`config.mk`:
```
export PLATFORM = asap7
export DESIGN_NAME = ga_input_vec_builder
export DESIGN_NICKNAME = d
export VERILOG_FILES = /design/src/rtl/ga_input_vec_builder.sv
export SDC_FILE = /design/constraint.sdc
export NUM_CORES = 1
export LEC_CHECK = 0
export CORE_MARGIN = 1
export CORE_UTILIZATION = 50
export CORNER = TC
export DETAILED_ROUTE_END_ITERATION = 10
export DONT_BUFFER_PORTS = 1
export PLACE_DENSITY = 0.78
export SLEW_MARGIN = 30
export SYNTH_ARGS = -nofsm -noshare
export SYNTH_HDL_FRONTEND = slang
export SYNTH_SLANG_ARGS = --single-unit
```
`constraint.sdc`:
```
# times in ps, capacitances in fF
create_clock -name clk -period 420 [get_ports clk]
set_input_delay 84 -clock clk [delete_from_list [all_inputs] [get_ports clk]]
set_output_delay 84 -clock clk [all_outputs]
set_load 0.5 [all_outputs]
```
`src/rtl/ga_input_vec_builder.sv`:
```
// rtl/ga_input_vec_builder.sv - delay-line tap vector builder feeding the GA main FSM
//
// Purpose: shifts incoming samples into an M_MAX-tap delay line.  Once the
// first m_eff taps are filled, it emits one vector-valid pulse per accepted
// sample. The downstream FSM paces the block with i_ga_ready.
//
// Ports:
//   clk, rstn         clock, asynchronous active-low reset
//   cnfg_m            requested filter length; latched when the block leaves IDLE
//   i_ga_enable       level enable; low returns the block to IDLE and clears taps
//   i_x_valid/i_x_data, o_x_ready   upstream sample handshake
//   i_ga_ready        downstream can take a vector
//   o_valid_pls       one-cycle vector-valid pulse
//   o_v_vec_flat_n    taps, tap k at bits [(k+1)*DATA_W-1 : k*DATA_W]; taps >= m_eff read 0
//   o_fill_cnt        number of valid taps
//   o_vec_cnt         emitted-vector counter (wraps)
module ga_input_vec_builder #(
    parameter int DATA_W      = 6,
    parameter int M_MAX       = 32,
    parameter int M_MAX_W     = $clog2(M_MAX + 1),
    parameter int CHROM_MAX_W = DATA_W * M_MAX
) (
    input  logic                   clk,
    input  logic                   rstn,
    input  logic [M_MAX_W-1:0]     cnfg_m,
    input  logic                   i_ga_enable,
    input  logic                   i_x_valid,
    input  logic [DATA_W-1:0]      i_x_data,
    output logic                   o_x_ready,
    input  logic                   i_ga_ready,
    output logic                   o_valid_pls,
    output logic [CHROM_MAX_W-1:0] o_v_vec_flat_n,
    output logic [M_MAX_W-1:0]     o_fill_cnt,
    output logic [15:0]            o_vec_cnt
);

    localparam logic [1:0] S_IDLE = 2'd0;
    localparam logic [1:0] S_FILL = 2'd1;
    localparam logic [1:0] S_PEND = 2'd2;
    localparam logic [1:0] S_RUN  = 2'd3;

    localparam logic [M_MAX_W-1:0] M_ONE     = M_MAX_W'(1);
    localparam logic [M_MAX_W-1:0] M_MAX_VAL = M_MAX_W'(M_MAX);

    logic [1:0]             r_state;
    logic [CHROM_MAX_W-1:0] r_taps;
    logic [M_MAX_W-1:0]     r_m_eff;
    logic [M_MAX_W-1:0]     r_fill_cnt;
    logic [15:0]            r_vec_cnt;
    logic                   r_valid_pls;
    // PEND waits one cycle before sampling i_ga_ready.  This gives a minimum
    // latency of two cycles from the completing transfer to the pulse.
    logic                   r_armed;

    logic                   w_xfer;
    logic [M_MAX_W-1:0]     w_m_clamped;
    logic [M_MAX_W-1:0]     w_fill_inc;
    logic [CHROM_MAX_W-1:0] w_vec;

    // Ready is gated by the enable so that a sample is never acknowledged on
    // the same edge that discards the delay line.
    assign o_x_ready = i_ga_enable & ((r_state == S_FILL) | (r_state == S_RUN));
    assign w_xfer    = i_x_valid & o_x_ready;
    assign w_fill_inc = r_fill_cnt + M_ONE;

    always_comb begin
        w_m_clamped = cnfg_m;
        if (cnfg_m == '0) begin
            w_m_clamped = M_ONE;
        end else if (cnfg_m > M_MAX_VAL) begin
            w_m_clamped = M_MAX_VAL;
        end
    end

    // Taps beyond m_eff still hold shifted history.  They are masked here,
    // not cleared in the delay line.
    always_comb begin
        w_vec = '0;
        for (int k = 0; k < M_MAX; k++) begin
            if (k < int'(r_m_eff)) begin
                w_vec[k*DATA_W +: DATA_W] = r_taps[k*DATA_W +: DATA_W];
            end
        end
    end

    always_ff @(posedge clk or negedge rstn) begin
        if (!rstn) begin
            r_state     <= S_IDLE;
            r_taps      <= '0;
            r_m_eff     <= '0;
            r_fill_cnt  <= '0;
            r_vec_cnt   <= '0;
            r_valid_pls <= 1'b0;
            r_armed     <= 1'b0;
        end else if (!i_ga_enable) begin
            // Disable overrides everything, including a pulse due on this edge.
            r_state     <= S_IDLE;
            r_taps      <= '0;
            r_fill_cnt  <= '0;
            r_valid_pls <= 1'b0;
            r_armed     <= 1'b0;
        end else begin
            r_valid_pls <= 1'b0;
            case (r_state)
                S_IDLE: begin
                    r_m_eff    <= w_m_clamped;
                    r_fill_cnt <= '0;
                    r_armed    <= 1'b0;
                    r_state    <= S_FILL;
                end
                S_FILL: begin
                    if (w_xfer) begin
                        r_taps     <= {r_taps[CHROM_MAX_W-DATA_W-1:0], i_x_data};
                        r_fill_cnt <= w_fill_inc;
                        if (w_fill_inc == r_m_eff) begin
                            r_armed <= 1'b0;
                            r_state <= S_PEND;
                        end
                    end
                end
                S_PEND: begin
                    if (!r_armed) begin
                        r_armed <= 1'b1;
                    end else if (i_ga_ready) begin
                        r_valid_pls <= 1'b1;
                        r_vec_cnt   <= r_vec_cnt + 16'd1;
                        r_state     <= S_RUN;
                    end
                end
                S_RUN: begin
                    if (w_xfer) begin
                        r_taps  <= {r_taps[CHROM_MAX_W-DATA_W-1:0], i_x_data};
                        r_armed <= 1'b0;
                        r_state <= S_PEND;
                    end
                end
                default: begin
                    r_state <= S_IDLE;
                end
            endcase
        end
    end

    assign o_valid_pls    = r_valid_pls;
    assign o_v_vec_flat_n = w_vec;
    assign o_fill_cnt     = r_fill_cnt;
    assign o_vec_cnt      = r_vec_cnt;

endmodule

```
`asap7_excerpts/config.mk`:
```
# Excerpt of asap7/config.mk
# The design's config.mk overrides what is set with ?=.
export DONT_USE_CELLS          = *x1p*_ASAP7* *xp*_ASAP7*
export DONT_USE_CELLS          += SDF* ICG*
export PLACE_DENSITY ?= 0.60
export MIN_ROUTING_LAYER       ?= M2
export MIN_CLK_ROUTING_LAYER   ?= M4
export MAX_ROUTING_LAYER       ?= M7
```
`asap7_excerpts/tech.lef`:
```
# Excerpt of asap7/lef/asap7_tech_1x_201209.lef
LAYER M1
  TYPE ROUTING ;
  DIRECTION VERTICAL ;
  PITCH 0.036 ;
  WIDTH 0.018 ;
END M1
LAYER M2
  TYPE ROUTING ;
  DIRECTION HORIZONTAL ;
  WIDTH 0.018 ;
  PITCH 0.045 0.036 ;
END M2
LAYER M3
  TYPE ROUTING ;
  DIRECTION VERTICAL ;
  PITCH 0.036 ;
  WIDTH 0.018 ;
END M3
LAYER M4
  TYPE ROUTING ;
  DIRECTION HORIZONTAL ;
  PITCH 0.048 ;
  WIDTH 0.024 ;
END M4
LAYER M5
  TYPE ROUTING ;
  DIRECTION VERTICAL ;
  PITCH 0.048 ;
  WIDTH 0.024 ;
END M5
LAYER M6
  TYPE ROUTING ;
  DIRECTION HORIZONTAL ;
  PITCH 0.064 ;
  WIDTH 0.032 ;
END M6
LAYER M7
  TYPE ROUTING ;
  DIRECTION VERTICAL ;
  PITCH 0.064 ;
  WIDTH 0.032 ;
  TYPE ROUTING ;
  DIRECTION VERTICAL ;
END M7
# Excerpt of asap7/lef/asap7sc7p5t_28_R_1x_220121a.lef
SITE asap7sc7p5t
  CLASS CORE ;
  SIZE 0.054 BY 0.270 ;
END asap7sc7p5t
```
`asap7_excerpts/setRC.tcl`:
```
# Excerpt of asap7/setRC.tcl
# Resistance in kohm and capacitance in fF, per um of wire. Final timing uses extracted values instead.
set_layer_rc -layer M2 -resistance 4.62311E-02 -capacitance 1.84542E-01
set_layer_rc -layer M3 -resistance 3.63251E-02 -capacitance 1.53955E-01
set_layer_rc -layer M4 -resistance 2.03083E-02 -capacitance 1.89434E-01
set_layer_rc -layer M5 -resistance 1.93005E-02 -capacitance 1.71593E-01
set_layer_rc -layer M6 -resistance 1.18619E-02 -capacitance 1.76146E-01
set_layer_rc -layer M7 -resistance 1.25311E-02 -capacitance 1.47030E-01
set_wire_rc -signal -resistance 3.23151E-02 -capacitance 1.73323E-01
set_wire_rc -clock -resistance 5.13971E-02 -capacitance 1.44549E-01
```
`asap7_excerpts/cells.lib`:
```
/* An excerpt, not the whole library; the values are those that the flow read. It holds, for a
   selection of cell families, the type with the most instances after synthesis (run 1). Some cells
   of the worst setup path after layout (run 1) are included. Some of that path's arcs have their
   delay table, with only the index points near the path's slews and loads. Of an arc's conditions,
   only those that set its delay on the path are kept. The other tables are samples, cut to their
   first index points. All files have the units and conditions of the first. Other cells, attributes
   and tables are omitted. */
/* asap7/lib/NLDM/asap7sc7p5t_INVBUF_RVT_TT_nldm_220122.lib.gz */
library (asap7sc7p5t_INVBUF_RVT_TT_nldm_211120) {
  delay_model : table_lookup;
  capacitive_load_unit (1,ff);
  leakage_power_unit : "1pW";
  time_unit : "1ps";
  voltage_unit : "1V";
  input_threshold_pct_fall : 50;
  input_threshold_pct_rise : 50;
  nom_temperature : 25;
  nom_voltage : 0.7;
  output_threshold_pct_fall : 50;
  output_threshold_pct_rise : 50;
  slew_lower_threshold_pct_fall : 10;
  slew_lower_threshold_pct_rise : 10;
  slew_upper_threshold_pct_fall : 90;
  slew_upper_threshold_pct_rise : 90;
  operating_conditions (PVT_0P7V_25C) {
    process : 1;
    temperature : 25;
    voltage : 0.7;
  }
  lu_table_template (delay_template_7x7_x1) {
    variable_1 : input_net_transition;
    variable_2 : total_output_net_capacitance;
  }
  cell (BUFx24_ASAP7_75t_R) {
    area : 0.4374;
    pin (Y) {
      direction : output;
      function : "A";
      timing () {
        related_pin : "A";
        timing_sense : positive_unate;
        timing_type : combinational;
        cell_fall (delay_template_7x7_x1) {
          index_1 ("20, 40, 80");
          index_2 ("23.04, 46.08, 92.16, 184.32");
          values ( \
            "33.0749, 38.2496, 47.2274, 63.7772", \
            "40.3835, 45.5676, 54.557, 71.0501", \
            "51.9473, 57.3235, 66.4244, 83.1014" \
          );
        }
      }
    }
    pin (A) {
      direction : input;
      capacitance : 2.35026;
    }
  }
  cell (BUFx2_ASAP7_75t_R) {
    area : 0.0729;
    leakage_power () {
      value : 136.426;
    }
    pin (Y) {
      direction : output;
      function : "A";
    }
    pin (A) {
      direction : input;
      capacitance : 0.534279;
    }
  }
  cell (INVx1_ASAP7_75t_R) {
    area : 0.04374;
    leakage_power () {
      value : 51.1588;
    }
    pin (Y) {
      direction : output;
      function : "!A";
      timing () {
        related_pin : "A";
        timing_sense : negative_unate;
        timing_type : combinational;
        cell_rise (delay_template_7x7_x1) {
          index_1 ("40, 80, 160");
          index_2 ("1.44, 2.88, 5.76");
          values ( \
            "20.6986, 28.2361, 39.9619", \
            "28.1233, 38.7407, 54.3196", \
            "38.3047, 53.061, 74.7708" \
          );
        }
      }
    }
    pin (A) {
      direction : input;
      capacitance : 0.619928;
    }
  }
}
/* asap7/lib/NLDM/asap7sc7p5t_OA_RVT_TT_nldm_211120.lib.gz */
library (asap7sc7p5t_OA_RVT_TT_nldm_211120) {
  lu_table_template (delay_template_7x7_x1) {
    variable_1 : input_net_transition;
    variable_2 : total_output_net_capacitance;
  }
  cell (OAI22x1_ASAP7_75t_R) {
    area : 0.1458;
    leakage_power () {
      value : 175.944;
    }
    pin (Y) {
      direction : output;
      function : "(!A1 * !A2) + (!B1 * !B2)";
      timing () {
        related_pin : "B1";
        timing_sense : negative_unate;
        timing_type : combinational;
        when : "(A1 * A2 * !B2)";
        cell_rise (delay_template_7x7_x1) {
          index_1 ("160, 320");
          index_2 ("0.72, 1.44, 2.88");
          values ( \
            "33.9399, 39.559, 49.408", \
            "45.9407, 53.0924, 65.8847" \
          );
        }
      }
    }
    pin (A1) {
      direction : input;
      capacitance : 1.07027;
    }
    pin (A2) {
      direction : input;
      capacitance : 1.2082;
    }
    pin (B1) {
      direction : input;
      capacitance : 0.978748;
    }
    pin (B2) {
      direction : input;
      capacitance : 1.12179;
    }
  }
}
/* asap7/lib/NLDM/asap7sc7p5t_SEQ_RVT_TT_nldm_220123.lib */
library (asap7sc7p5t_SEQ_RVT_TT_nldm_220123) {
  lu_table_template (delay_template_7x7) {
    variable_1 : input_net_transition;
    variable_2 : total_output_net_capacitance;
  }
  power_lut_template (passive_power_template_7x1) {
    variable_1 : input_transition_time;
  }
  cell (DFFASRHQNx1_ASAP7_75t_R) {
    area : 0.37908;
    leakage_power () {
      value : 288.555;
    }
    pin (QN) {
      direction : output;
      function : "IQN";
      timing () {
        related_pin : "CLK";
        timing_sense : non_unate;
        timing_type : rising_edge;
        cell_fall (delay_template_7x7) {
          index_1 ("10, 20");
          index_2 ("2.88, 5.76");
          values ( \
            "68.9454, 82.3745", \
            "72.3062, 85.7377" \
          );
        }
      }
    }
    pin (CLK) {
      direction : input;
      capacitance : 0.462899;
      internal_power () {
        when : "(!D * !RESETN * !SETN * !QN)";
        rise_power (passive_power_template_7x1) {
          index_1 ("5, 10, 20");
          values ( \
            "0.267014, 0.264108, 0.259228" \
          );
        }
      }
    }
    pin (D) {
      direction : input;
      capacitance : 0.561679;
    }
    pin (RESETN) {
      direction : input;
      capacitance : 0.73979;
    }
    pin (SETN) {
      direction : input;
      capacitance : 1.07945;
    }
    ff (IQN,IQNN) {
      clear : "!SETN";
      clocked_on : "CLK";
      next_state : "!D";
      preset : "!RESETN";
    }
  }
}
/* asap7/lib/NLDM/asap7sc7p5t_SIMPLE_RVT_TT_nldm_211120.lib.gz */
library (asap7sc7p5t_SIMPLE_RVT_TT_nldm_211120) {
  lu_table_template (delay_template_7x7_x1) {
    variable_1 : input_net_transition;
    variable_2 : total_output_net_capacitance;
  }
  cell (AND2x2_ASAP7_75t_R) {
    area : 0.08748;
    pin (Y) {
      direction : output;
      function : "(A * B)";
      timing () {
        related_pin : "A";
        timing_sense : positive_unate;
        timing_type : combinational;
        cell_rise (delay_template_7x7_x1) {
          index_1 ("10, 20, 40");
          index_2 ("1.44, 2.88, 5.76, 11.52");
          values ( \
            "20.8447, 24.452, 30.7625, 42.4974", \
            "23.1758, 26.7769, 33.0713, 44.8158", \
            "27.0086, 30.6699, 37.0588, 48.8393" \
          );
        }
      }
    }
    pin (A) {
      direction : input;
      capacitance : 0.483326;
    }
    pin (B) {
      direction : input;
      capacitance : 0.526322;
    }
  }
  cell (NAND2x1_ASAP7_75t_R) {
    area : 0.08748;
    pin (Y) {
      direction : output;
      function : "(!A) + (!B)";
      timing () {
        related_pin : "B";
        timing_sense : negative_unate;
        timing_type : combinational;
        cell_fall (delay_template_7x7_x1) {
          index_1 ("20, 40, 80");
          index_2 ("2.88, 5.76");
          values ( \
            "17.7457, 25.9856", \
            "23.1671, 32.7547", \
            "30.0204, 43.0511" \
          );
        }
      }
    }
    pin (A) {
      direction : input;
      capacitance : 0.990183;
    }
    pin (B) {
      direction : input;
      capacitance : 0.990331;
    }
  }
  cell (NOR2x1_ASAP7_75t_R) {
    area : 0.08748;
    leakage_power () {
      value : 82.0628;
    }
    pin (Y) {
      direction : output;
      function : "(!A * !B)";
    }
    pin (A) {
      direction : input;
      capacitance : 1.00136;
    }
    pin (B) {
      direction : input;
      capacitance : 1.01718;
    }
  }
}
```
# After elaboration in Yosys (flattened, before gate mapping)
# Cells that the tools add are included.
[word_totals]
regBits = 224
[op_classes]
addsub = 2
n_lt_le_gt_ge = 33
n_eq_ne = 12
muxes = 56
n_bitwise = 3
reduce_logical = 9
[op_table]
columns = ["cell", "count"]
rows = [
  ["2-to-1 mux 192 bit", 3],
  ["2-to-1 mux 6 bit", 36],
  ["< comparator 5 x 6 -> 1 bit, first input constant", 16],
  ["< comparator 4 x 6 -> 1 bit, first input constant", 8],
  ["< comparator 3 x 6 -> 1 bit, first input constant", 4],
  ["adder 16 x 1 -> 16 bit, second input constant", 1],
  ["< comparator 1 x 6 -> 1 bit, first input constant", 2],
  ["< comparator 2 x 6 -> 1 bit, first input constant", 2],
  ["2-to-1 mux 2 bit", 6],
  ["!= test 3 bit, second input constant", 4],
  ["one-hot mux 6 bit (2 select lines)", 1],
  ["2-to-1 mux 1 bit", 8],
  ["one-hot mux 2 bit (4 select lines)", 1],
  ["adder 6 x 1 -> 6 bit, second input constant", 1],
  ["== test 6 bit", 1],
  ["> comparator 6 bit, second input constant", 1],
  ["zero test 6 bit", 1],
  ["AND reduction 2 bit", 3],
  ["AND reduction 5 bit", 1],
  ["== test 2 bit, second input constant", 2],
  ["one-hot mux 1 bit (4 select lines)", 1],
  ["AND reduction 4 bit", 1],
  ["!= test 3 x 1 -> 1 bit, second input constant", 1],
  ["!= test 3 x 2 -> 1 bit, second input constant", 1],
  ["8 further kinds", 9],
]

# Depth between registers and ports, before layout
# Gate-level depths: netlist (run 1).
[depth]
depth_word = 7
ltp_mapped = 7

# Worst setup path after synthesis (run 1)
# No wires, ideal clock.
[synth_timing]
kind = "register -> output"
from = "reg r_m_eff[3]"
to = "out o_v_vec_flat_n[100]"
arrival_time_ps = 252.4
slack_ps = 83.6
stages_incl_launch_ff = 8
n_path_buf = 2
path_cell_list = "DFFASRHQNx1 > OR2x2 > AND2x2 > OA21x2 > BUFx2 > OA21x2 > BUFx2 > NOR2x1"
[synth_via]
elab_chain_len = 2
[synth_rtl]
columns = ["item", "line", "text"]
rows = [
  ["from (decl)", "47", "logic [M_MAX_W-1:0] r_m_eff;"],
  ["from (signal assigned)", "106", "r_m_eff <= w_m_clamped;"],
  ["< comparator 5 x 6 -> 1 bit", "80", "if (k < int'(r_m_eff)) begin"],
  ["2-to-1 mux 6 bit", "80", ""],
  ["to (decl)", "32", "output logic [CHROM_MAX_W-1:0] o_v_vec_flat_n,"],
]
# Every way passes these cells.

# Worst setup path after layout (run 1)
[layout_timing]
from = "reg r_state[0]"
to = "reg r_taps[138]"
[layout_via]
elab_chain_len = 6
word_cells_on_any_way = 9
[layout_rtl]
columns = ["item", "line", "text"]
rows = [
  ["from (decl)", "45", "logic [1:0] r_state;"],
  ["from (signal assigned)", "88", "r_state <= S_IDLE;"],
  ["from (signal assigned)", "97", "r_state <= S_IDLE;"],
  ["from (signal assigned)", "109", "r_state <= S_FILL;"],
  ["== test 2 x 1 -> 1 bit / == test 2 bit (equally long branches)", "62", "assign o_x_ready = i_ga_enable & ((r_state == S_FILL) | (r_state == S_RUN));"],
  ["bitwise OR 1 bit *", "62", ""],
  ["AND 1 bit *", "62", ""],
  ["named net o_x_ready", "29", "output logic o_x_ready,"],
  ["AND 1 bit *", "63", "assign w_xfer = i_x_valid & o_x_ready;"],
  ["!= test 2 x 1 -> 1 bit (no line) *", "--", ""],
  ["AND reduction 2 bit (no line) *", "--", ""],
  ["to (signal assigned)", "113", "r_taps <= {r_taps[CHROM_MAX_W-DATA_W-1:0], i_x_data};"],
  ["to (signal assigned)", "132", "r_taps <= {r_taps[CHROM_MAX_W-DATA_W-1:0], i_x_data};"],
  ["to (decl)", "46", "logic [CHROM_MAX_W-1:0] r_taps;"],
]
# Mark *: on every way through the listed nets, which the timed path passes. The rest lies on a longest branch.
# A chain may end at the register's enable or synchronous reset.

# Use of the excerpt's cells after synthesis (run 1)
[synth_cells_by_type]
columns = ["lib_cell", "count", "total_area_um2"]
rows = [
  ["DFFASRHQNx1", 224, 84.914],
  ["NOR2x1", 200, 17.496],
  ["OAI22x1", 187, 27.265],
  ["BUFx2", 82, 5.978],
  ["INVx1", 43, 1.881],
  ["AND2x2", 11, 0.962],
  ["NAND2x1", 4, 0.350],
  ["types not in the excerpt (17)", 124, 13.924],
  ["all cells", 875, 152.769],
]

# Slew, load and delay along the final worst setup path (run 1)
# Loads are pin plus wire capacitance. Wire resistance can move a delay away from a plain table lookup.
[layout_path_start]
kind = "register -> register"
launch_clk_at_ps = 97.6
[layout_path_arcs]
columns = ["lib_cell", "pins", "edge_in_out", "wire_delay_in_ps", "input_transition_ps", "fanout", "load_fF", "arc_delay_ps"]
rows = [
  ["DFFASRHQNx1", "CLK to QN", "rise to fall", 0.0, 15.5, 6, 4.87, 79.7],
  ["INVx1", "A to Y", "fall to rise", 0.6, 54.0, 4, 2.85, 31.6],
  ["AND2x2", "A to Y", "rise to rise", 0.2, 37.7, 3, 3.59, 31.6],
  ["NAND2x1", "B to Y", "rise to fall", 0.2, 21.8, 3, 4.83, 23.6],
  ["BUFx24", "A to Y", "fall to fall", 0.5, 35.8, 39, 45.76, 37.1],
  ["BUFx24", "A to Y", "fall to fall", 14.1, 54.3, 80, 90.45, 43.4],
  ["OAI22x1", "B1 to Y", "fall to rise", 93.8, 296.0, 1, 0.94, 46.2],
]
[layout_capture]
arrival_time_ps = 500.4
required_ps = 487.9
slack_ps = -12.6

==> qor.csv, run 1 <==
metric;value;unit
antenna viol nets, final;0;
setup slack of the most critical reg-to-reg path;-13;ps
Nets;1113;
number of design rule violations left after detail routing;0;
clock-pin transition on the worst setup and hold timing paths;16;ps
H-tree levels;1;
gr ovfl total;0;
floorplan die area;379;sq um
required time of the critical path;488;ps
Mapped Cells;875;
total I/O pin count;233;
Worst Reg2Reg Path Length in Cells;6;
Hold Violations, Final;0;
portion of synthesized cell area occupied by the leading cell type;0.556;
portion of the clock cycle consumed by the worst path in the final layout;1.03;
global-route wire length before repair;4.97;mm
post-synthesis cell type count;24;
CTS tree;built;
headroom to the max-slew limit;0.0669;
status;complete, but fails checks;
critical path depth in cells;6;
overall routed net length;3.27;mm
pin count of the biggest net entering global routing;225;
Area Growth Syn to Fin;14.3;%
kind of cell adding the most delay to the critical path;buffers and inverters;
launching element of the worst setup path;r_state[0]$_DFFE_PN0P_;
max cap viols;0;
clock network latency to the later pin of the worst-skew pair;98;ps
Critical path buffers and inverters;3;
number of sinks driven by the clock tree;224;
minimum clock period;433;ps
FF+latch count, synth;224;
critical path fanouts, max;80;
Worst Max-Slew Pin Slew;299;ps
Die Y-Extent;19.5;um
leakage power;101;nW
maximum clock rate;2310;MHz
final critical-path setup slack;-12.6;ps
number of iterations in the first detailed-routing pass;4;
worst stage delay on the critical path;80;ps
Filler Cell Count;1437;
root buffer cell;BUFx4_ASAP7_75t_R;
cell seen most often among critical-path stages;BUFx24_ASAP7_75t_R;
number of DRC markers in iteration 0;335;
startpoint of the worst-slack reg-to-reg timing path;r_state[0]$_DFFE_PN0P_;
Core ar.;301;sq um
total via count after detailed routing;9760;
crit-path cells;INVx1 > AND2x2 > NAND2x1 > BUFx24 > BUFx24 > OAI22x1;
leading post-synthesis cells by cell area;DFFASRHQNx1_ASAP7_75t_R, OAI22x1_ASAP7_75t_R, NOR2x1_ASAP7_75t_R;
number of vias per cell;7.85;
Critical Path Start Type;register;
destination of the worst register-to-register timing path;r_taps[138]$_DFFE_PN0P_;
critical path data arrival time;500;ps
number of global-route vias before repair;8672;
Site Rows;64;
final HPWL from detailed placement;2.27;mm
total negative slack for setup checks;-214;ps
count of final setup violators;29;
Crit Path Category;register to register;
Tot GR Track Use;0.100;
synthesized cell area;153;sq um
number of port buffers;0;
overall die width;19.5;um
Yosys top cell by area;DFFASRHQNx1_ASAP7_75t_R;
layout cell share with drive strength beyond 1;0.155;
TritonCTS buffer count;27;
Hold Crit Class;input port to asynchronous set/reset pin;
portion of the post-synthesis area used by sequential elements;0.556;
buffer levels on the longest clock path;3;
number of inserted diodes;0;
max-slew violation total from the final report;0;
routability cong.;0.572;
Wirelength per Cell;2.63;um
endpoint kind of the worst setup timing path;register;
final setup skew;7.16;ps
VDD IR max;0.00238;V
cell area power density;6550;mW/mm^2
Power, Total;0.00114;W
standard cell with the maximum stage delay on the critical path;DFFASRHQNx1_ASAP7_75t_R;
failing checks;negative setup slack;
Synth Warn #;1;
Avg Inst Size Synth;0.175;sq um
effective utilization at floorplan;0.507;
commonest cells after routing, fill and taps aside;DFFASRHQNx1_ASAP7_75t_R, TIEHIx1_ASAP7_75t_R, NOR2x1_ASAP7_75t_R;
termination of the worst setup path;r_taps[138]$_DFFE_PN0P_;
[area by class of cell]
class | instances | area, sq um | share of cell area
Multi-Input combinational cell | 525 | 60.1 | 0.344
Inverter | 43 | 1.88 | 0.0108
Sequential cell | 224 | 84.9 | 0.486
Tap cell | 128 | 3.73 | 0.0214
Clock inverter | 2 | 0.219 | 0.00125
Tie cell | 224 | 9.80 | 0.0561
Timing Repair Buffer | 51 | 6.40 | 0.0366
Clock buffer | 47 | 7.58 | 0.0434
[synthesized netlist by cell type (all sizes together)]
| cell type | instances |
|---|---|
| OA211 | 3 |
| OA21 | 28 |
| OR4 | 8 |
| AND3 | 12 |
| AND2 | 11 |
| XNOR2 | 20 |
| OAI22 | 187 |
| NAND2 | 4 |
| XOR2 | 4 |
| INV | 43 |
| NOR2 | 200 |
| AND4 | 1 |
| AO32 | 11 |
| NOR3 | 2 |
| BUF | 82 |
| AO21 | 7 |
| OAI21 | 4 |
| OR2 | 6 |
| OR5 | 4 |
| OR3 | 12 |
| TIEHI | 1 |
| DFFASRHQN | 224 |
| AOI21 | 1 |
[kinds of logic (layout without fill, tap and decap cells)]
| family | count (synthesis) | in the layout | synth area share |
|---|---|---|---|
| DFF | 224 | 224 | 0.556 |
| AOI/OAI and AO/OA | 241 | 241 | 0.216 |
| buffers and inverters | 125 | 143 | 0.0514 |
| and+or+nand+nor | 260 | 260 | 0.151 |
| other | 1 | 224 | 0.000286 |
| xor gates and xnor gates | 24 | 24 | 0.0253 |
[state kept, by name, summed over array words and instances (netlist names)]
| name | cells |
|---|---|
| o_fill_cnt | 6 |
| o_valid_pls | 1 |
| o_vec_cnt | 16 |
| r_armed | 1 |
| r_m_eff | 6 |
| r_state | 2 |
| r_taps | 192 |
[metrics by stage]
| stage | utilization | cell area, sq um | cells | hold WS (ps) | setup slack (ps) |
|---|---|---|---|---|---|
| floorplan | - | 163 | 1098 | 56.5 | 83.6 |
| detailed placement | 0.539 | 162 | 1161 | 58.9 | 58.6 |
| global route | 0.580 | 175 | 1244 | 0.215 | -1.33 |
| global placement | 0.539 | 162 | 1161 | 58.2 | 60.8 |
| finish | 0.580 | 175 | 1244 | 0.581 | -12.6 |
| CTS | 0.571 | 172 | 1232 | 0.161 | 2.78 |
[how the worst min path moves through the flow]
stage | endpoint | slack, ps
floorplan | r_taps[186]$_DFFE_PN0P_ | 57
global placement | r_taps[186]$_DFFE_PN0P_ | 58
detailed placement | r_taps[189]$_DFFE_PN0P_ | 59
CTS | r_m_eff[2]$_DFFE_PN0P_ | 0.2
global route | r_taps[122]$_DFFE_PN0P_ | 0.2
finish | r_taps[128]$_DFFE_PN0P_ | 0.6
[repair_timing]
item	in CTS	in global routing
endpoints found under the hold margin	235	4
setup buffers	6	4
cloned	0	0
endpoints found under the setup margin	108	39
hold buffers	16	4
[metal layers]
metal / wire length, um / vias up / global-route usage / part of all wire
M1: - / 3243 / - / -
M2: 1140 / 5600 / 0.236 / 0.35
M3: 1580 / 752 / 0.195 / 0.48
M4: 414 / 165 / 0.0399 / 0.13
M5: 126 / 0 / 0.0241 / 0.039
M6: 0 / 0 / 0 / 0
M7: 0 / - / 0 / 0
[power breakdown]
group,switching [W],internal (W)
clock network,0.000227,0.000344
logic,0.000154,0.0000578
registers,0.00000599,0.000356
Note: power is estimated with default switching activity, not from simulation.
==> run 2: changes to the inputs <==
--- a/config.mk
+++ b/config.mk
@@ -7,9 +7,9 @@
 export LEC_CHECK = 0
 export CORE_MARGIN = 1
-export CORE_UTILIZATION = 50
+export CORE_UTILIZATION = 35
 export CORNER = TC
 export DETAILED_ROUTE_END_ITERATION = 10
 export DONT_BUFFER_PORTS = 1
-export PLACE_DENSITY = 0.78
+export PLACE_DENSITY = 0.61
 export SLEW_MARGIN = 30
 export SYNTH_ARGS = -nofsm -noshare
==> constraint.sdc (replaced) <==
# times in ps, capacitances in fF
create_clock -name clk -period 420 [get_ports clk]
set_input_delay 84 -clock clk [delete_from_list [all_inputs] [get_ports clk]]
set_output_delay 84 -clock clk [all_outputs]
set_load 1 [all_outputs]
==> run 2 against run 1 <==
Compared with the run above: the run now ends clean; critical path depth is 1 lower; sequential share of layout area is 0.26 points lower; first-iteration DRC count is 7.8% lower; critical path type is now register to output pin.
==> qor.csv, run 2 (synthesis results as in run 1) <==
metric;value;unit;change
global-route layer with the greatest usage;M2;;
status;completed;;
internal power consumption;0.000740;W;-2.2%
number of iterations in the first detailed-routing pass;4;;unchanged
clock-pin transition on the worst setup and hold timing paths;15;ps;about the same
H-tree levels;1;;unchanged
M2 Resource Use GR;0.194;;-0.0423
M2 routed wirelength after detailed routing;1.38;mm;+21%
portion of the clock cycle consumed by the worst path in the final layout;0.958;;-0.0717
Critical Path Start Type;register;;
overall routed net length;3.66;mm;+12%
global-route wire length before repair;5.42;mm;+8.9%
Largest register FFs;192;;unchanged
final HPWL from detailed placement;2.49;mm;+9.9%
CTS tree;built;;
number of sinks driven by the clock tree;224;;unchanged
area occupied by multi-input gates;60.4;sq um;+0.46%
Hold Crit Class;input port to register;;
headroom to the max-slew limit;0.343;;+0.276
overall die width;22.9;um;+18%
non-filler instance count after layout;1283;;+3.1%
total negative slack for setup checks;0;ps;+214 ps
Wirelength per Cell;2.85;um;+8.6%
M3 demand-to-capacity share in global routing;0.151;;-0.0436
Hold Violations, Final;0;;unchanged
endpoint kind of the worst setup timing path;output pin;;
total I/O pin count;233;;unchanged
gr ovfl total;0;;unchanged
root buffer cell;BUFx4_ASAP7_75t_R;;
TritonCTS buffer count;29;;+7.4%
number of port buffers;0;;unchanged
Power, Total;0.00113;W;-1.0%
minimum clock period;402;ps;-30.1 ps
net switching power of the design;0.000392;W;+1.4%
required time of the critical path;336;ps;-152 ps
clock network latency to the later pin of the worst-skew pair;101;ps;+4 ps
antenna viol nets, final;0;;unchanged
number of vias per cell;7.59;;-3.3%
final setup skew;7.22;ps;+0.0604 ps
Reg power frac;0.321;;+0.005
number of DRC markers in iteration 0;309;;-7.8%
M4 WL;437;um;+5.6%
Tot GR Track Use;0.0811;;-0.0193
cell area power density;6450;mW/mm^2;-1.5%
RSZ-0062 raised after global routing;false;;
hold_ws;9.57;ps;+8.99 ps
Worst Max-Slew Pin Slew;210;ps;-88.4 ps
layout cell share with drive strength beyond 1;0.168;;+0.0133
M3 Wirelength;1.69;mm;+7.0%
GR Util M4;0.0373;;-0.00260
Cells after DPL;1189;;+2.4%
VDD IR max;0.00229;V;-3.6%
effective utilization at floorplan;0.353;;-0.154
sequential cell area;84.9;sq um;unchanged
Die Y-Extent;22.9;um;+18%
Crit Path Category;register to output pin;;
total via count after detailed routing;9732;;-0.29%
Core ar.;433;sq um;+44%
Comb power frac;0.197;;+0.012
number of design rule violations left after detail routing;0;;unchanged
Area Growth Syn to Fin;14.9;%;
buffer levels on the longest clock path;3;;unchanged
critical path data arrival time;318;ps;-182 ps
leakage power;101;nW;-0.62%
maximum clock rate;2480;MHz;+7.5%
Filler Cell Count;2031;;+41%
routability cong.;0.533;;-6.7%
Site Rows;77;;+20%
max cap viols;0;;unchanged
critical path fanouts, max;15;;-81%
fraction of power spent switching nets;0.346;;+0.00832
count of final setup violators;0;;-100%
commonest cells after routing, fill and taps aside;DFFASRHQNx1_ASAP7_75t_R, TIEHIx1_ASAP7_75t_R, NOR2x1_ASAP7_75t_R;;
Nets;1126;;+1.2%
register with the most flip-flops;r_taps;;
pin count of the biggest net entering global routing;225;;unchanged
number of global-route vias before repair;8587;;-0.98%
floorplan die area;524;sq um;+38%
number of inserted diodes;0;;unchanged
max-slew violation total from the final report;0;;unchanged
Clk network pwr share;0.483;;-0.016
run 2: cell count changes in the layout (fill, tap and decap cells not counted), moves of 2 or more:
cell / previous run / this run
AND3x2_ASAP7_75t_R: 0 / 3
BUFx3_ASAP7_75t_R: 22 / 31
BUFx8_ASAP7_75t_R: 36 / 31
AND3x1_ASAP7_75t_R: 11 / 8
BUFx24_ASAP7_75t_R: 5 / 3
BUFx2_ASAP7_75t_R: 24 / 35
run 2: worst paths after layout:
kind                                    startpoint                       end  slack, ps  cells past startpoint
hold / removal                         i_ga_enable     r_taps[0]$_DFFE_PN0P_         10                      2
setup reg to reg            r_m_eff[4]$_DFFE_PN0P_    r_state[1]$_DFFE_PN0P_         87                      8
min in group asynchronous                     rstn   r_taps[127]$_DFFE_PN0P_         19                      3
max in group asynchronous                     rstn  o_vec_cnt[7]$_DFFE_PN0P_        294                      4
hold reg to reg            r_taps[191]$_DFFE_PN0P_   r_taps[191]$_DFFE_PN0P_         58                      1
setup / recovery            r_m_eff[4]$_DFFE_PN0P_       o_v_vec_flat_n[109]         18                      5
run 2: per-layer routing:
| layer | vias up | share of wire |
|---|---|---|
| M4 | 164 | 0.12 |
| M2 | 5660 | 0.38 |
| M3 | 640 | 0.46 |
| M1 | 3268 | - |
| M5 | 0 | 0.039 |
| M6 | 0 | 0 |
| M7 | - | 0 |
run 2: worst max-delay path, cell delays in order (launching register included):
cell,delay (ps)
DFFASRHQNx1_ASAP7_75t_R,68
BUFx3_ASAP7_75t_R,25
AND2x6_ASAP7_75t_R,30
OA21x2_ASAP7_75t_R,32
OA21x2_ASAP7_75t_R,41
NOR2x1_ASAP7_75t_R,20
run 2: area by class of cell:
class,count,share of cell area
clock buffers,50,0.0415
repair buffers,62,0.0384
multi-input cells,525,0.344
well taps,154,0.0256
clock inverters,1,0.000415
tie cells,224,0.0558
inverters,43,0.0107
flip-flops and latches,224,0.484
run 2: what timing repair did:
item,4_1_cts,5_1_grt
hold buffers,20,3
hold endpoints to repair,237,41
pin swaps,0,1
endpoints found under the setup margin,139,48
setup buffers,10,7
run 2: power groups by stage:
stage                     sequential [W]  clock, W  combinational (W)
after global placement          0.000375         0           0.000181
after floorplan                 0.000369         0           0.000181
after detailed placement        0.000375         0           0.000182
final                           0.000363  0.000547           0.000223
after CTS                       0.000363  0.000558           0.000212
after global routing            0.000363  0.000582           0.000234
run 2: per-stage QoR:
step	setup WS (ps)	util	instance area (sq um)
floorplan	81.0	-	163
global placement	74.3	0.376	163
detailed placement	72.3	0.376	163
CTS	3.27	0.400	173
global route	0.710	0.405	176
finish	17.6	0.405	176
==> run 3: changes to the inputs <==
Settings changed: SLEW_MARGIN 30 to unset.
Clock period 420 ps to 470 ps, I/O delays scaled along.
==> run 3 against run 2 <==
Compared with the run above: sequential share of layout area grew 0.73 points; hold slack gained 0.34 ps; first-iteration DRC count grew 16%; highest routed layer unchanged.
==> qor.csv, run 3 (synthesis results as in run 1) <==
metric;value;unit;change
RSZ-0062 raised after global routing;false;;
floorplan die area;524;sq um;unchanged
Crit Path Category;register to output pin;;
TritonCTS buffer count;28;;-3.4%
startpoint of the worst-slack reg-to-reg timing path;r_state[0]$_DFFE_PN0P_;;
max-slew violation total from the final report;0;;unchanged
Clk network pwr share;0.479;;-0.004
register with the most flip-flops;r_taps;;
Critical path buffers and inverters;0;;-1
number of port buffers;0;;unchanged
portion of the clock cycle consumed by the worst path in the final layout;0.931;;
Site Rows;77;;unchanged
root buffer cell;BUFx4_ASAP7_75t_R;;
Comb power frac;0.189;;-0.008
final HPWL from detailed placement;2.50;mm;+0.32%
worst stage delay on the critical path;77;ps;+9 ps
Reg power frac;0.332;;+0.011
cell area power density;5660;mW/mm^2;-12%
buffer levels on the longest clock path;3;;unchanged
number of vias per cell;7.61;;+0.36%
effective utilization at floorplan;0.353;;unchanged
total negative slack for setup checks;0;ps;unchanged
number of inserted diodes;0;;unchanged
routability cong.;0.538;;+0.83%
global-route wire length before repair;5.42;mm;about the same
standard cell with the maximum stage delay on the critical path;DFFASRHQNx1_ASAP7_75t_R;;
setup slack of the most critical reg-to-reg path;121;ps;+35 ps
endpoint kind of the worst setup timing path;output pin;;
crit-path cells;AND3x2 > AND3x1 > NOR2x1;;
H-tree levels;1;;unchanged
overall routed net length;3.63;mm;-0.93%
critical path data arrival time;344;ps;+25 ps
Area Growth Syn to Fin;13.2;%;
number of sinks driven by the clock tree;224;;unchanged
Nets;1109;;-1.5%
maximum clock rate;2290;MHz;
pin count of the biggest net entering global routing;225;;unchanged
destination of the worst register-to-register timing path;r_taps[139]$_DFFE_PN0P_;;
number of design rule violations left after detail routing;0;;unchanged
Worst Reg2Reg Path Length in Cells;5;;-3
number of global-route vias before repair;8655;;+0.79%
hold_ws;9.91;ps;+0.339 ps
number of iterations in the first detailed-routing pass;3;;-1
critical path fanouts, max;13;;-2
Worst Max-Slew Pin Slew;216;ps;+5.96 ps
Hold Violations, Final;0;;unchanged
commonest cells after routing, fill and taps aside;DFFASRHQNx1_ASAP7_75t_R, TIEHIx1_ASAP7_75t_R, NOR2x1_ASAP7_75t_R;;
kind of cell adding the most delay to the critical path;simple AND/OR/NAND/NOR gates;;
count of final setup violators;0;;unchanged
Critical Path Start Type;register;;
VDD IR max;0.00204;V;-11%
Largest register FFs;192;;unchanged
hold wc startpoint;cnfg_m[1];;
total via count after detailed routing;9607;;-1.3%
required time of the critical path;376;ps;+40 ps
headroom to the max-slew limit;0.325;;-0.0186
Filler Cell Count;2059;;+1.4%
Hold Crit Class;input port to register;;
status;completed;;
total I/O pin count;233;;unchanged
gr ovfl total;0;;unchanged
fraction of power spent switching nets;0.351;;+0.00423
minimum clock period;438;ps;
Tot GR Track Use;0.0809;;-0.000161
max cap viols;0;;unchanged
leakage power;96.8;nW;-3.7%
internal power consumption;0.000636;W;-14%
layout cell share with drive strength beyond 1;0.149;;-0.0194
Core ar.;433;sq um;unchanged
Die Y-Extent;22.9;um;unchanged
clock network latency to the later pin of the worst-skew pair;103;ps;+2 ps
overall die width;22.9;um;unchanged
final setup skew;9.30;ps;+2.08 ps
CTS tree;built;;
Hold Path Cell Cnt;3;;+1
net switching power of the design;0.000343;W;-12%
clock-pin transition on the worst setup and hold timing paths;16;ps;about the same
worst hold endpoint;r_m_eff[1]$_DFFE_PN0P_;;
number of DRC markers in iteration 0;359;;+16%
Wirelength per Cell;2.87;um;+0.72%
antenna viol nets, final;0;;unchanged
## run 3: cell types whose count changed in the layout (fill, tap and decap cells not counted), moves of 2 or more
cell / delta
BUFx2_ASAP7_75t_R: -10
AND3x1_ASAP7_75t_R: +3
AND2x2_ASAP7_75t_R: +2
BUFx6f_ASAP7_75t_R: +2
BUFx10_ASAP7_75t_R: -3
BUFx3_ASAP7_75t_R: -9
AND3x2_ASAP7_75t_R: -2
## run 3: how the worst max path moves through the flow
stage,start,end,depth (start not counted)
6_report,r_m_eff[5]$_DFFE_PN0P_,o_v_vec_flat_n[16],3
5_1_grt,r_m_eff[5]$_DFFE_PN0P_,o_v_vec_flat_n[17],3
4_1_cts,r_m_eff[2]$_DFFE_PN0P_,o_v_vec_flat_n[106],3
3_5_place_dp,r_m_eff[3]$_DFFE_PN0P_,o_v_vec_flat_n[106],5
3_3_place_gp,r_m_eff[4]$_DFFE_PN0P_,o_v_vec_flat_n[106],5
2_1_floorplan,r_m_eff[3]$_DFFE_PN0P_,o_v_vec_flat_n[100],7
## run 3: final cells by class
cell class                 instances  area (sq um)  share of cell area
sequential                       224          84.9               0.491
multi-input combinational        525          60.0               0.347
tie                              224          9.80              0.0566
clock buffer                      46          6.87              0.0397
timing repair buffer              46          5.06              0.0292
tap                              154          4.49              0.0260
inverter                          43          1.88              0.0109
## run 3: power by group through the flow
stage	Sequential, W	Clock [W]	Combinational [W]
finish	0.000325	0.000469	0.000185
global placement	0.000339	0	0.000156
detailed placement	0.000339	0	0.000157
floorplan	0.000330	0	0.000162
CTS	0.000327	0.000477	0.000180
global route	0.000325	0.000497	0.000196
## run 3: through the flow
step / power, W / instance area (sq um) / std cells / worst slack (ps) / util
after floorplan: 0.000492 / 163 / 1098 / 121 / -
after global placement: 0.000495 / 163 / 1186 / 91.1 / 0.376
after detailed placement: 0.000496 / 163 / 1186 / 85.4 / 0.376
after CTS: 0.000984 / 172 / 1255 / 6.54 / 0.396
after global routing: 0.00102 / 173 / 1262 / 13.7 / 0.399
final: 0.000980 / 173 / 1262 / 32.4 / 0.399
## run 3: worst register-to-register path, stage delays in order (launching register included)
cell and delay [ps]:
DFFASRHQNx1_ASAP7_75t_R 80, INVx1_ASAP7_75t_R 34, AND2x2_ASAP7_75t_R 33, NAND2x1_ASAP7_75t_R 26, BUFx10_ASAP7_75t_R 41, OAI22x1_ASAP7_75t_R 104
## run 3: per-layer routing
metal,part of all wire,routed length (um),GRT usage,vias to the layer above
M5,0.035,128,0.0173,0
M2,0.38,1380,0.191,5621
M1,-,-,-,3230
M3,0.47,1690,0.152,597
M6,0,0,0,0
M4,0.12,427,0.0398,159
M7,0,0,0,-
## run 3: what timing repair did
action	CTS	global route
cloned	0	0
hold endpoints to repair	235	14
pin swaps	0	0
endpoints found under the setup margin	42	18
setup buffers	8	4
hold buffers	15	1
